$ cat config.mk
export PLATFORM = asap7
export DESIGN_NAME = trap_controller_flat
export DESIGN_NICKNAME = d
export VERILOG_FILES = /design/src/rtl/trap_controller_if.sv /design/src/rtl/trap_controller.sv /design/src/flat_wrapper.sv
export SDC_FILE = /design/constraint.sdc
export NUM_CORES = 1
export LEC_CHECK = 0
export BUFFER_PORTS_ARGS = -buffer_cell BUFx2_ASAP7_75t_R
export CORE_ASPECT_RATIO = 0.7
export CORE_UTILIZATION = 55
export CORNER = TC
export CTS_BUF_LIST = BUFx4_ASAP7_75t_R BUFx8_ASAP7_75t_R
export DETAILED_ROUTE_END_ITERATION = 10
export GPL_ROUTABILITY_DRIVEN = 0
export HOLD_SLACK_MARGIN = 3.0
export PLACE_DENSITY = 0.88
export SLEW_MARGIN = 10
export SYNTH_ARGS = -nofsm -noshare
export SYNTH_HDL_FRONTEND = slang
export SYNTH_SLANG_ARGS = --single-unit
$ cat constraint.sdc
# times in ps, capacitances in fF
create_clock -name clk -period 490 [get_ports clk]
set_input_delay 24.5 -clock clk [delete_from_list [all_inputs] [get_ports clk]]
set_output_delay 24.5 -clock clk [all_outputs]
set_load 3 [all_outputs]
$ cat src/rtl/trap_controller_if.sv
// Trap-controller bus: exception/MRET/interrupt requests in, trap commit and fetch control out.
// Signal names match the trap controller's port list one to one.
interface trap_controller_if;
    logic        eip;
    logic        tip;
    logic        sip;
    logic        exc_valid;
    logic [3:0]  exc_cause;
    logic [31:0] exc_pc;
    logic        mret_req;
    logic        pipeline_busy;
    logic [31:0] resume_pc;

    logic        traped;
    logic        mret;
    logic        interupt;
    logic [3:0]  trap_cause;
    logic [31:0] ecp;
    logic        stall_fetch;
    logic        flush;
    logic        redirect_valid;
    logic        redirect_sel;
    logic        busy;

    // The controller is the slave; csr/writeback/fetch together form the master side.
    modport slave (
        input  eip, tip, sip, exc_valid, exc_cause, exc_pc, mret_req, pipeline_busy, resume_pc,
        output traped, mret, interupt, trap_cause, ecp, stall_fetch, flush, redirect_valid,
               redirect_sel, busy
    );

    modport master (
        output eip, tip, sip, exc_valid, exc_cause, exc_pc, mret_req, pipeline_busy, resume_pc,
        input  traped, mret, interupt, trap_cause, ecp, stall_fetch, flush, redirect_valid,
               redirect_sel, busy
    );
endinterface

$ cat src/rtl/trap_controller.sv
// Trap controller: sequences exceptions, MRET and drained interrupts into commit + redirect.
// Define TRAP_CONTROLLER_SOFT_IRQ_EN to let sip raise a software interrupt (cause 3).
module trap_controller (
    input  logic              clk,
    input  logic              rst_n,
    trap_controller_if.slave  bus
);

    typedef enum logic [2:0] {
        IDLE,
        DRAIN,
        COMMIT,
        RETURN,
        REDIRECT
    } state_e;

    localparam logic [3:0] CAUSE_EXT   = 4'd11;
    localparam logic [3:0] CAUSE_SOFT  = 4'd3;
    localparam logic [3:0] CAUSE_TIMER = 4'd7;

    state_e      state_q, state_d;
    logic [3:0]  trap_cause_q, trap_cause_d;
    logic [31:0] ecp_q, ecp_d;
    logic        interupt_q, interupt_d;
    logic        redirect_sel_q, redirect_sel_d;

    logic        sip_en;
    logic        irq_pending;
    logic [3:0]  irq_cause;

`ifdef TRAP_CONTROLLER_SOFT_IRQ_EN
    assign sip_en = bus.sip;
`else
    assign sip_en = 1'b0;
`endif

    assign irq_pending = bus.eip | bus.tip | sip_en;

    // External beats software beats timer.
    always_comb begin
        if (bus.eip)     irq_cause = CAUSE_EXT;
        else if (sip_en) irq_cause = CAUSE_SOFT;
        else             irq_cause = CAUSE_TIMER;
    end

    // NOTE: sequential state uses non-blocking assignments so every flop samples pre-edge values.
    always_ff @(posedge clk or negedge rst_n) begin
        if (!rst_n) begin
            state_q        <= IDLE;
            trap_cause_q   <= 4'd0;
            ecp_q          <= 32'd0;
            interupt_q     <= 1'b0;
            redirect_sel_q <= 1'b0;
        end else begin
            state_q        <= state_d;
            trap_cause_q   <= trap_cause_d;
            ecp_q          <= ecp_d;
            interupt_q     <= interupt_d;
            redirect_sel_q <= redirect_sel_d;
        end
    end

    // NOTE: every signal gets a default up front so no path through the case infers a latch.
    always_comb begin
        state_d        = state_q;
        trap_cause_d   = trap_cause_q;
        ecp_d          = ecp_q;
        interupt_d     = interupt_q;
        redirect_sel_d = redirect_sel_q;

        unique case (state_q)
            IDLE: begin
                if (bus.exc_valid) begin
                    trap_cause_d = bus.exc_cause;
                    ecp_d        = bus.exc_pc;
                    interupt_d   = 1'b0;
                    state_d      = COMMIT;
                end else if (bus.mret_req) begin
                    state_d = RETURN;
                end else if (irq_pending) begin
                    state_d = DRAIN;
                end
            end
            DRAIN: begin
                // A late exception from writeback wins over the interrupt being drained for.
                if (bus.exc_valid) begin
                    trap_cause_d = bus.exc_cause;
                    ecp_d        = bus.exc_pc;
                    interupt_d   = 1'b0;
                    state_d      = COMMIT;
                end else if (!bus.pipeline_busy) begin
                    if (irq_pending) begin
                        trap_cause_d = irq_cause;
                        ecp_d        = bus.resume_pc;
                        interupt_d   = 1'b1;
                        state_d      = COMMIT;
                    end else begin
                        state_d = IDLE;
                    end
                end
            end
            COMMIT: begin
                redirect_sel_d = 1'b0;
                state_d        = REDIRECT;
            end
            RETURN: begin
                redirect_sel_d = 1'b1;
                state_d        = REDIRECT;
            end
            REDIRECT: state_d = IDLE;
            default:  state_d = IDLE;
        endcase
    end

    always_comb begin
        bus.traped         = 1'b0;
        bus.mret           = 1'b0;
        bus.stall_fetch    = 1'b0;
        bus.flush          = 1'b0;
        bus.redirect_valid = 1'b0;
        bus.busy           = (state_q != IDLE);
        bus.trap_cause     = trap_cause_q;
        bus.ecp            = ecp_q;
        bus.interupt       = interupt_q;
        bus.redirect_sel   = redirect_sel_q;

        unique case (state_q)
            DRAIN:    bus.stall_fetch = 1'b1;
            COMMIT:   bus.traped      = 1'b1;
            RETURN:   bus.mret        = 1'b1;
            REDIRECT: begin
                bus.flush          = 1'b1;
                bus.redirect_valid = 1'b1;
            end
            default: ;
        endcase
    end

endmodule

$ cat src/flat_wrapper.sv
// flat-port wrapper written by rule: the top's interface ports become plain ports
module trap_controller_flat 
  (clk, rst_n, bus_eip, bus_tip, bus_sip, bus_exc_valid, bus_exc_cause, bus_exc_pc, bus_mret_req, bus_pipeline_busy, bus_resume_pc, bus_traped, bus_mret, bus_interupt, bus_trap_cause, bus_ecp, bus_stall_fetch, bus_flush, bus_redirect_valid, bus_redirect_sel, bus_busy);
  trap_controller_if bus_i ();
  input  logic clk;
  input  logic rst_n;
  input wire logic [$bits(bus_i.eip)-1:0] bus_eip;
  input wire logic [$bits(bus_i.tip)-1:0] bus_tip;
  input wire logic [$bits(bus_i.sip)-1:0] bus_sip;
  input wire logic [$bits(bus_i.exc_valid)-1:0] bus_exc_valid;
  input wire logic [$bits(bus_i.exc_cause)-1:0] bus_exc_cause;
  input wire logic [$bits(bus_i.exc_pc)-1:0] bus_exc_pc;
  input wire logic [$bits(bus_i.mret_req)-1:0] bus_mret_req;
  input wire logic [$bits(bus_i.pipeline_busy)-1:0] bus_pipeline_busy;
  input wire logic [$bits(bus_i.resume_pc)-1:0] bus_resume_pc;
  output wire logic [$bits(bus_i.traped)-1:0] bus_traped;
  output wire logic [$bits(bus_i.mret)-1:0] bus_mret;
  output wire logic [$bits(bus_i.interupt)-1:0] bus_interupt;
  output wire logic [$bits(bus_i.trap_cause)-1:0] bus_trap_cause;
  output wire logic [$bits(bus_i.ecp)-1:0] bus_ecp;
  output wire logic [$bits(bus_i.stall_fetch)-1:0] bus_stall_fetch;
  output wire logic [$bits(bus_i.flush)-1:0] bus_flush;
  output wire logic [$bits(bus_i.redirect_valid)-1:0] bus_redirect_valid;
  output wire logic [$bits(bus_i.redirect_sel)-1:0] bus_redirect_sel;
  output wire logic [$bits(bus_i.busy)-1:0] bus_busy;
  assign bus_i.eip = bus_eip;
  assign bus_i.tip = bus_tip;
  assign bus_i.sip = bus_sip;
  assign bus_i.exc_valid = bus_exc_valid;
  assign bus_i.exc_cause = bus_exc_cause;
  assign bus_i.exc_pc = bus_exc_pc;
  assign bus_i.mret_req = bus_mret_req;
  assign bus_i.pipeline_busy = bus_pipeline_busy;
  assign bus_i.resume_pc = bus_resume_pc;
  assign bus_traped = bus_i.traped;
  assign bus_mret = bus_i.mret;
  assign bus_interupt = bus_i.interupt;
  assign bus_trap_cause = bus_i.trap_cause;
  assign bus_ecp = bus_i.ecp;
  assign bus_stall_fetch = bus_i.stall_fetch;
  assign bus_flush = bus_i.flush;
  assign bus_redirect_valid = bus_i.redirect_valid;
  assign bus_redirect_sel = bus_i.redirect_sel;
  assign bus_busy = bus_i.busy;
  trap_controller u_core (.clk(clk), .rst_n(rst_n), .bus(bus_i));
endmodule
Word level (Yosys, flattened, before mapping) --
Cells that the tools add are included.
Operators by class: multiplexer cells 28, equality and inequality tests 8, reduce and logical (&&, ||, !) cells 7, bitwise gates (word level) 1
Operators with widths (count):
- $mux W32 | 4
- $pmux W32 S2 | 1
- $mux W4 | 5
- $mux W3 | 5
- $pmux W3 S3 | 1
- $mux W1 | 8
- $pmux W4 S2 | 1
- $eq A3 B2 Y1 const B | 2
- $ne A4 B3 Y1 const B | 1
- $pmux W1 S2 | 2
- $reduce_and A4 Y1 | 1
- $reduce_bool A2 Y1 | 2
- $eq A3 B1 Y1 const B | 1
- $eq A3 B3 Y1 const B | 1
- $logic_not A3 Y1 | 1
- $ne A3 B2 Y1 const B | 1
- $ne A3 B3 Y1 const B | 1
- $reduce_bool A3 Y1 | 1
- $mux W2 | 1
- $ne A2 B2 Y1 const B | 1
- $reduce_and A2 Y1 | 1
- $reduce_or A2 Y1 | 1
- $or A1 B1 Y1 | 1
Storage, ports and cells: input bits 76, output and inout port bits 44, register bits 41, logic and storage cells 49

Depth between registers and ports, before layout --
Gate-level depths: netlist of the first run.
depth in word-level cells 5, gate-level depth with buffers 6, gate-level depth less buffers 4

Worst setup path after synthesis of the first run --
No wires, ideal clock.
kind flip-flop to flip-flop, start point register u_core.state_q[2], end point register u_core.ecp_q[0], in the netlist u_core.bus.ecp[0], required time 468.0 ps, period minus slack after synthesis 257.5 ps, setup time 22.0 ps, stages on the path, launching flop included 7, path buffers 2, setup slack 232.5 ps, arrival 235.5 ps, path through DFFASRHQNx1 NAND2x2 OR4x1 BUFx6f BUFx6f AND3x1 AOI21x1
Between the ends: cells in the longest elaborated chain, start to end 3, elaborated cells between the ends (all ways) 8
Ends and longest elaborated chain:
- from (decl) | RTL line trap_controller.sv:21 | state_e state_q, state_d;
- from (signal assigned) | RTL line trap_controller.sv:55 | state_q <= state_d;
- $eq A3 B1 Y1 / $logic_not A3 Y1 (equally long branches) | RTL line trap_controller.sv:71 | unique case (state_q)
- $ne A3 B2 Y1 (no line), or another cell as far along
- $reduce_and A4 Y1 (no line)
- to (signal assigned) | RTL line trap_controller.sv:57 | ecp_q <= ecp_d;
- to (decl) | RTL line trap_controller.sv:23 | logic [31:0] ecp_q, ecp_d;
Several ways; a longest one is shown, not always the timed one. A chain may end at the register's enable or synchronous reset.

Worst setup path after layout of the first run --
start point register u_core.state_q[2], end point register u_core.trap_cause_q[1], in the netlist u_core.bus.trap_cause[1]
Between the ends: cells in the longest elaborated chain, start to end 3, elaborated cells between the ends (all ways) 8
Ends and longest elaborated chain:
- $eq A3 B1 Y1 / $logic_not A3 Y1 (equally long branches) | RTL line trap_controller.sv:71
- $ne A3 B2 Y1 (no line), or another cell as far along
- $reduce_and A4 Y1 (no line)
- to (signal assigned) | RTL line trap_controller.sv:56 | trap_cause_q <= trap_cause_d;
- to (decl) | RTL line trap_controller.sv:22 | logic [3:0] trap_cause_q, trap_cause_d;
Several ways; a longest one is shown, not always the timed one.

==> results of run 1 <==
## area by class of cell
cell class | instances | area share
Tie cell | 41 | 0.0343
Tap cell | 50 | 0.0279
Inverter | 111 | 0.0929
Clock inverter | 1 | 0.00112
Sequential cell | 41 | 0.297
Multi-Input combinational cell | 160 | 0.310
Clock buffer | 7 | 0.0165
Timing Repair Buffer | 156 | 0.220
## kinds of logic (layout without fill, tap and decap cells)
family / after synthesis / after routing / share of synthesized area
buffers and inverters: 137 / 275 / 0.193
AND/OR/NAND/NOR: 86 / 86 / 0.207
AO/OA/AOI/OAI: 74 / 74 / 0.204
flip-flops: 41 / 41 / 0.394
other: 1 / 41 / 0.00111
## power by group through the flow
stage / clock network [mW] / logic, mW / registers [mW]
global route: 0.0676 / 0.366 / 0.206
floorplan: 0 / 0.276 / 0.202
global placement: 0 / 0.341 / 0.205
CTS: 0.0646 / 0.350 / 0.203
finish: 0.0648 / 0.350 / 0.204
detailed placement: 0 / 0.346 / 0.206
## repair_timing
item	CTS	global route
setup buffers	0	0
endpoints found under the hold margin	42	2
hold buffers	30	2
endpoints found under the setup margin	0	0
## cell usage in the layout (no fill, tap or decap), types with 3 or more instances in the layout
| cell type | synthesis | layout |
|---|---|---|
| AND3x1 | 40 | 40 |
| OR2x2 | 3 | 3 |
| BUFx3 | 1 | 5 |
| BUFx4 | 0 | 5 |
| INVx1 | 111 | 111 |
| AO21x1 | 4 | 4 |
| DFFASRHQNx1 | 41 | 41 |
| AOI21x1 | 34 | 34 |
| TIEHIx1 | 1 | 41 |
| OR4x1 | 35 | 35 |
| NOR2x1 | 3 | 3 |
| BUFx2 | 18 | 150 |
| OA21x2 | 33 | 33 |
## registers in the layout (all words and copies together) (netlist names)
| signal | cells |
|---|---|
| u_core.bus.ecp | 32 |
| u_core.bus.interupt | 1 |
| u_core.bus.redirect_sel | 1 |
| u_core.bus.trap_cause | 4 |
| u_core.state_q | 3 |
## worst max-delay path: cells and delay by family (launching register included)
family          cells  cell delay [ps]
flops               1               88
buf+inv             1               48
compound gates      1               24
simple gates        3              157
## synthesized netlist by cell type
cell / number / area share
AND4x1: 1 / 0.0026
BUFx12f: 3 / 0.020
OR2x2: 3 / 0.0067
AOI21x1: 34 / 0.10
BUFx3: 1 / 0.0022
AO21x1: 4 / 0.0089
OAI21x1: 1 / 0.0030
BUFx6f: 4 / 0.015
TIEHIx1: 1 / 0.0011
AO32x1: 2 / 0.0059
BUFx2: 18 / 0.033
OR4x1: 35 / 0.091
DFFASRHQNx1: 41 / 0.39
OR3x1: 1 / 0.0022
AND3x1: 40 / 0.089
OA21x2: 33 / 0.085
NAND2x1: 1 / 0.0022
NOR2x1: 3 / 0.0067
NAND2x2: 2 / 0.0074
INVx1: 111 / 0.12
## routing by layer
| metal | share of wire | up-vias | wire, um |
|---|---|---|---|
| M2 | 0.34 | 1764 | 324 |
| M5 | 0.058 | 0 | 55 |
| M3 | 0.45 | 311 | 432 |
| M1 | - | 1382 | - |
| M6 | 0 | 0 | 0 |
| M4 | 0.15 | 61 | 138 |
| M7 | 0 | - | 0 |
## worst min-delay path by stage
stage,to,slack [ps],cells past startpoint
2_1_floorplan,u_core.bus.ecp[0],3,0
3_3_place_gp,u_core.state_q[1],52,2
3_5_place_dp,u_core.state_q[0],53,2
4_1_cts,u_core.bus.ecp[27],3,4
5_1_grt,u_core.bus.ecp[12],4,4
6_report,u_core.bus.ecp[28],4,4
==> flow_summary.json, run 1 <==
{
  "status": "finished, final reports clean",
  "switching_share": 0.436,
  "viasPerCell": 6.20,
  "nets": 592,
  "dieArea_um2": 110,
  "power.internal_uw": 349,
  "arrival_ps": 384,
  "hold_class": "in -> reg",
  "core_region_area_um2": 67.8,
  "gr-usage-m3": 0.205,
  "syn-cell-area_um2": 39.4,
  "start_util": 0.581,
  "slew_headroom": 0.419,
  "ff2ff_path_depth": 5,
  "wirelength_um": 950,
  "drc_errors": 0,
  "finalSetupViolations": 0,
  "total_leakage_power_nw": 36.0,
  "fin_crit_ps": 343,
  "drive_gt1_frac": 0.391,
  "worstPathMaxFanout": 21,
  "clk_latency_ps": 56,
  "worstReg2RegStart": "u_core.state_q[2]",
  "drtIter0Drc": 115,
  "grt_usage": 0.107,
  "grt_use_m4": 0.0486,
  "syn_area_per_cell_um2": 0.116,
  "fin_cells": 567,
  "ys_seq_area_frac": 0.394,
  "timing.critical_path.mode_cell": "NAND2x2",
  "final_cell_area_um2": 52.3,
  "overflow": 0,
  "grt_setup_unrepaired": "false",
  "area_growth_syn_to_layout_pct": 32.7,
  "pwr-share-seq": 0.329,
  "worst_slew_pin_slew_ps": 186,
  "min_period_over_period": 0.699,
  "ys_types": 20,
  "worstSetupEndpoint": "u_core.bus.trap_cause[1]",
  "powerDensity_nw_per_um2": 11800,
  "ir_drop_uv": 3870,
  "startpoint_type": "flop",
  "drv_slew": 0,
  "utilization": 0.771,
  "fillers": 365,
  "cp-end-kind": "flop",
  "slowest_stage": "DFFASRHQNx1",
  "seq_area_um2": 15.5,
  "cts_resized": 0,
  "numCtsBuffers": 5,
  "layout_setup_ws_ps": 147,
  "finalPower_uw": 618,
  "die_height_um": 9.08,
  "vias": 3518,
  "r2r_end": "u_core.bus.trap_cause[1]",
  "top_usage_layer": "M2",
  "cp_cell_sequence": "NAND2x2, OR4x1, NAND2x2, BUFx6f, AO21x1",
  "clock_sinks": 41,
  "m2_usage": 0.233,
  "hpwlAfterDp_um": 672,
  "worstSetupPathType": "reg -> reg",
  "postSynthCellCount": 339,
  "wl_per_cell_um": 1.68,
  "cts.clk_slew.worst_paths_ps": 23,
  "dr.pass1.iters": 3,
  "hold_slack_ps": 3.74,
  "finalClockSkew_ps": 3.07,
  "hp-start": "bus_exc_pc[28]",
  "cp_slowest_stage_delay_ps": 88,
  "postRouteAntennaNets": 0,
  "htree_levels": 2,
  "pwr-share-clk": 0.105,
  "place_area_um2": 49.0,
  "grt_first_pass_wirelength_um": 1520,
  "ys_seq_elements": 41,
  "yosys_warnings": 1,
  "drv_cap": 0,
  "tritoncts": "built",
  "num_rows": 25,
  "r2r_slack_ps": 147,
  "cts-root-buf": "BUFx4",
  "setup_tns_ps": 0,
  "max_freq_mhz": 2920,
  "worstSetupStartpoint": "u_core.state_q[2]",
  "power.switching_uw": 269,
  "final_hold_viol_count": 0,
  "cts_buffer_depth": 2,
  "comb_power_share": 0.566,
  "required_ps": 531,
  "num_io_pins": 120,
  "multi_input_area_um2": 16.2,
  "antenna_cells": 0,
  "first_global_vias": 3476,
  "numPortBuffers": 118,
  "grt_max_degree": 42,
  "dpl.cell_count": 527,
  "dp_slack_ps": 154,
  "die_x_um": 12.1
}
(Power assumes the default switching activity.)
==> run 2, diff against run 1 <==
--- a/config.mk
+++ b/config.mk
@@ -5,15 +5,16 @@
 export SDC_FILE = /design/constraint.sdc
 export NUM_CORES = 1
 export LEC_CHECK = 0
+export ABC_AREA = 1
 export BUFFER_PORTS_ARGS = -buffer_cell BUFx2_ASAP7_75t_R
 export CORE_ASPECT_RATIO = 0.7
-export CORE_UTILIZATION = 55
+export CORE_UTILIZATION = 48
 export CORNER = TC
 export CTS_BUF_LIST = BUFx4_ASAP7_75t_R BUFx8_ASAP7_75t_R
 export DETAILED_ROUTE_END_ITERATION = 10
 export GPL_ROUTABILITY_DRIVEN = 0
 export HOLD_SLACK_MARGIN = 3.0
-export PLACE_DENSITY = 0.88
+export PLACE_DENSITY = 0.8
 export SLEW_MARGIN = 10
 export SYNTH_ARGS = -nofsm -noshare
 export SYNTH_HDL_FRONTEND = slang
==> constraint.sdc (replaced) <==
# times in ps, capacitances in fF
create_clock -name clk -period 300 [get_ports clk]
set_input_delay 15 -clock clk [delete_from_list [all_inputs] [get_ports clk]]
set_output_delay 15 -clock clk [all_outputs]
set_load 3 [all_outputs]
==> flow_summary.json, run 2 <==
{
  "arrival_ps": 276,
  "syn_area_per_cell_um2": 0.118,
  "start_util": 0.499,
  "worstSetupPathType": "reg -> out",
  "power.internal_uw": 562,
  "clock_sinks": 41,
  "postSynthCellCount": 381,
  "slew_headroom": 0.413,
  "overflow": 0,
  "num_io_pins": 120,
  "power.switching_uw": 514,
  "grt_first_pass_wirelength_um": 1640,
  "first_global_vias": 3753,
  "max_freq_mhz": 3440,
  "final_hold_viol_count": 0,
  "numCtsBuffers": 5,
  "gr-usage-m3": 0.180,
  "core_region_area_um2": 90.5,
  "synth_most_common_cell": "INVx1",
  "top_usage_layer": "M2",
  "tritoncts": "built",
  "yosys_warnings": 1,
  "die_x_um": 13.6,
  "fillers": 468,
  "r2r_slack_ps": 24,
  "cts.clk_slew.worst_paths_ps": 24,
  "cp-end-kind": "output pin",
  "synthTopCellsByCount": "111 x INVx1, 73 x NAND2x1, 70 x OAI21x1",
  "cts_buffer_depth": 2,
  "antenna_cells": 0,
  "setup_tns_ps": 0,
  "pwr-share-seq": 0.279,
  "powerDensity_nw_per_um2": 17100,
  "total_leakage_power_nw": 41.3,
  "final_common_cell": "BUFx2",
  "worst_slew_pin_slew_ps": 188,
  "hold_slack_ps": 2.63,
  "postRouteAntennaNets": 0,
  "largest_reg_flops": 32,
  "grt_usage": 0.0924,
  "pwr-share-clk": 0.079,
  "drc_errors": 0,
  "multi_input_area_um2": 22.7,
  "grt_setup_unrepaired": "false",
  "nets": 689,
  "htree_levels": 2,
  "comb_power_share": 0.642,
  "final_cell_mix": "195 x BUFx2, 111 x INVx1, 73 x NAND2x1, 70 x OAI21x1",
  "ir_drop_uv": 4780,
  "seq_area_um2": 15.5,
  "r2r_end": "u_core.bus.ecp[3]",
  "switching_share": 0.478,
  "min_period_over_period": 0.968,
  "grt_max_degree": 42,
  "worstSetupStartpoint": "u_core.state_q[1]",
  "ys_types": 21,
  "clk_latency_ps": 56,
  "drv_cap": 0,
  "die_height_um": 10.1,
  "viasPerCell": 5.70,
  "synth_flop_cell": "DFFASRHQNx1",
  "ff2ff_path_depth": 7,
  "drv_slew": 0,
  "wl_per_cell_um": 1.49,
  "syn-cell-area_um2": 45.1,
  "status": "finished, final reports clean",
  "numPortBuffers": 118,
  "synth_top_cell_by_area": "DFFASRHQNx1",
  "startpoint_type": "flop",
  "fin_crit_ps": 291,
  "num_rows": 29,
  "ys_seq_area_frac": 0.344,
  "utilization": 0.695,
  "synthArstFlopShare": 1.00,
  "m2_usage": 0.198,
  "ys_seq_elements": 41,
  "drive_gt1_frac": 0.361,
  "worstReg2RegStart": "u_core.state_q[1]",
  "cts_resized": 0,
  "finalClockSkew_ps": 3.65,
  "synth_area_leaders": "DFFASRHQNx1 34%, OAI21x1 18%, NAND2x1 14%",
  "vias": 3826,
  "finalSetupViolations": 0,
  "required_ps": 285,
  "synth_top_area_frac": 0.344,
  "area_growth_syn_to_layout_pct": 39.4,
  "drtIter0Drc": 87,
  "cts-root-buf": "BUFx4",
  "dieArea_um2": 137,
  "hpwlAfterDp_um": 703,
  "grt_use_m4": 0.0442,
  "worstPathMaxFanout": 28,
  "dr.pass1.iters": 3,
  "wirelength_um": 997,
  "hold_class": "in -> async"
}
## run 2: through the flow
step                      std cells  setup WS [ps]  cell area [um2]  total power, mW
final                           671           9.49             62.9             1.08
after global routing            671           2.47             62.9             1.12
after CTS                       666           3.74             62.5             1.07
after detailed placement        583           29.0             56.3            0.948
after global placement          583           31.3             56.3            0.940
after floorplan                 421           37.1             46.9            0.803
## run 2: cells by family (layout without fill, tap and decap cells)
| kind of cell | Yosys count | count (layout) | synth area share |
|---|---|---|---|
| buffers and inverters | 135 | 327 | 0.151 |
| AOI/OAI and AO/OA | 77 | 77 | 0.198 |
| DFF | 41 | 41 | 0.344 |
| and+or+nand+nor | 127 | 127 | 0.305 |
| other | 1 | 41 | 0.000969 |
## run 2: worst max-delay path, cell delays in order, from the launching register on
cell and delay (ps):
DFFASRHQNx1 83, NAND2x2 32, NOR2x2 19, BUFx6f 39, BUFx2 39
## run 2: timing repair
action	4_1_cts	5_1_grt
hold buffers	76	1
endpoints found under the setup margin	0	1
setup buffers	0	4
endpoints found under the hold margin	79	1
## run 2: final cells by class
type	instances	share of cell area
Multi-Input combinational cell	204	0.361
Timing Repair Buffer	208	0.248
Sequential cell	41	0.247
Inverter	112	0.0781
Tie cell	41	0.0285
Tap cell	58	0.0269
Clock buffer	5	0.00811
Clock inverter	2	0.00209
## run 2: worst max path at each step
stage,slack [ps],depth (start not counted),end
finish,9,4,bus_stall_fetch
global route,2,4,bus_stall_fetch
CTS,4,4,bus_stall_fetch
detailed placement,29,6,u_core.bus.ecp[5]
global placement,31,6,u_core.bus.ecp[6]
floorplan,37,7,u_core.bus.ecp[17]
## run 2: power groups by stage
stage                     sequential [mW]  combinational (mW)  clock (mW)
after floorplan                     0.303               0.500           0
after global placement              0.307               0.634           0
after detailed placement            0.308               0.640           0
after CTS                           0.303               0.680      0.0859
after global routing                0.304               0.724      0.0907
final                               0.300               0.690      0.0849
## run 2: metal layers
metal  share of wire  wire (um)  vias up
M5             0.055         55        0
M7                 0          0        -
M4              0.13        130       74
M6                 0          0        0
M3              0.46        459      247
M1                 -          -     1546
M2              0.35        352     1959
==> run 3, diff against run 2 <==
--- a/config.mk
+++ b/config.mk
@@ -8,13 +8,12 @@
 export ABC_AREA = 1
 export BUFFER_PORTS_ARGS = -buffer_cell BUFx2_ASAP7_75t_R
 export CORE_ASPECT_RATIO = 0.7
-export CORE_UTILIZATION = 48
+export CORE_UTILIZATION = 30
 export CORNER = TC
 export CTS_BUF_LIST = BUFx4_ASAP7_75t_R BUFx8_ASAP7_75t_R
 export DETAILED_ROUTE_END_ITERATION = 10
 export GPL_ROUTABILITY_DRIVEN = 0
 export HOLD_SLACK_MARGIN = 3.0
-export PLACE_DENSITY = 0.8
 export SLEW_MARGIN = 10
 export SYNTH_ARGS = -nofsm -noshare
 export SYNTH_HDL_FRONTEND = slang
==> flow_summary.json, run 3 (synthesis gave the netlist of run 2 again) <==
{
  "die_x_um": 16.7,
  "cts_buffer_depth": 2,
  "powerDensity_nw_per_um2": 17200,
  "r2r_end": "u_core.bus.ecp[31]",
  "wl_per_cell_um": 1.55,
  "total_leakage_power_nw": 41.4,
  "drt-m2-wl_um": 465,
  "hpwlAfterDp_um": 751,
  "setup_tns_ps": 0,
  "clk_latency_ps": 56,
  "power.internal_uw": 574,
  "required_ps": 285,
  "finalClockSkew_ps": 2.55,
  "final_common_cell": "BUFx2",
  "arrival_ps": 274,
  "worstSetupEndpoint": "bus_stall_fetch",
  "ir_drop_uv": 4280,
  "drv_cap": 0,
  "wl_m4_um": 106,
  "cts_resized": 0,
  "drv_slew": 0,
  "cts.clk_slew.worst_paths_ps": 25,
  "drtIter0Drc": 60,
  "final_cell_mix": "195 x BUFx2, 111 x INVx1, 73 x NAND2x1, 70 x OAI21x1",
  "fin_crit_ps": 289,
  "area_growth_syn_to_layout_pct": 40.5,
  "tritoncts": "built",
  "r2r_slack_ps": 33,
  "worst_slew_pin_slew_ps": 193,
  "final_cell_area_um2": 63.4,
  "hold_class": "in -> async",
  "postRouteAntennaNets": 0,
  "grt_setup_unrepaired": "false",
  "comb_power_share": 0.635,
  "worstSetupStartpoint": "u_core.state_q[2]",
  "status": "finished, final reports clean",
  "first_global_vias": 3744,
  "htree_levels": 2,
  "power.switching_uw": 513,
  "worstSetupPathType": "reg -> out",
  "drive_gt1_frac": 0.358,
  "dr.pass1.iters": 3,
  "switching_share": 0.472,
  "startpoint_type": "flop",
  "num_rows": 37,
  "antenna_cells": 0,
  "final_hold_viol_count": 0,
  "pwr-share-clk": 0.092,
  "grt_usage": 0.0651,
  "overflow": 0,
  "min_period_over_period": 0.963,
  "dieArea_um2": 204,
  "slew_headroom": 0.396,
  "vias": 3708,
  "worstPathMaxFanout": 36,
  "route.m3.wl_um": 443,
  "ff2ff_path_depth": 7,
  "cp-end-kind": "output pin",
  "grt_first_pass_wirelength_um": 1740,
  "clock_sinks": 41,
  "start_util": 0.310,
  "wirelength_um": 1060,
  "worstReg2RegStart": "u_core.state_q[2]",
  "cts-root-buf": "BUFx4",
  "die_height_um": 12.3,
  "grt_max_degree": 45,
  "numPortBuffers": 118,
  "pwr-share-seq": 0.273,
  "finalSetupViolations": 0,
  "place_area_um2": 56.8,
  "nets": 687,
  "drc_errors": 0,
  "core_region_area_um2": 146,
  "max_freq_mhz": 3460,
  "largest_reg_flops": 32,
  "num_io_pins": 120,
  "viasPerCell": 5.41,
  "numCtsBuffers": 5
}
## run 3: cell count changes in the layout (fill, tap and decap cells not counted), sizes merged
cell / delta
INV: -2
## run 3: repair_timing
| action | CTS | global route |
|---|---|---|
| setup buffers | 2 | 0 |
| hold buffers | 77 | 0 |
| endpoints found under the hold margin | 79 | 0 |
| setup endpoints to repair | 1 | 0 |
## run 3: metal layers
metal  track usage  vias up  part of all wire
M1               -     1542                 -
M2           0.155     1921              0.44
M3           0.118      192              0.42
M4          0.0300       53              0.10
M5          0.0168        0             0.041
M6               0        0                 0
M7               0        -                 0
## run 3: critical path, stage by stage, from the launching register on
cell and delay (ps):
DFFASRHQNx1 74, NAND2x2 25, NOR2x2 16, BUFx6f 44, BUFx2 44
## run 3: worst min path at each step
stage | from | end | slack, ps | cells past startpoint
5_1_grt | bus_resume_pc[11] | u_core.bus.ecp[11] | 7 | 6
3_3_place_gp | bus_exc_cause[3] | u_core.bus.trap_cause[3] | 41 | 3
4_1_cts | bus_tip | u_core.bus.interupt | 6 | 4
2_1_floorplan | rst_n | u_core.bus.ecp[0] | -6 | 0
6_report | rst_n | u_core.bus.ecp[0] | 4 | 2
3_5_place_dp | bus_exc_cause[3] | u_core.bus.trap_cause[3] | 42 | 3
## run 3: area by class of cell
type	instances	area, um2
clock buffers	7	0.787
fillers	795	82.3
inverters	112	4.91
multi-input cells	204	22.7
flip-flops and latches	41	15.5
well taps	74	2.16
tie cells	41	1.79
repair buffers	206	15.5
## run 3: power by group through the flow
| stage | Sequential, mW | Clock, mW | Combinational (mW) |
|---|---|---|---|
| CTS | 0.298 | 0.103 | 0.697 |
| finish | 0.297 | 0.100 | 0.690 |
| global route | 0.301 | 0.107 | 0.728 |
| global placement | 0.307 | 0 | 0.644 |
| floorplan | 0.303 | 0 | 0.500 |
| detailed placement | 0.307 | 0 | 0.648 |
## run 3: stage by stage
step / cells / utilization / setup WS (ps) / power, mW / hold WS, ps
final: 685 / 0.435 / 11.2 / 1.09 / 3.85
after global routing: 685 / 0.435 / 4.74 / 1.14 / 6.71
after CTS: 685 / 0.435 / 13.0 / 1.10 / 6.47
after detailed placement: 599 / 0.390 / 28.4 / 0.955 / 41.5
after global placement: 599 / 0.390 / 31.1 / 0.951 / 41.2
after floorplan: 421 / - / 37.1 / 0.803 / -6.16
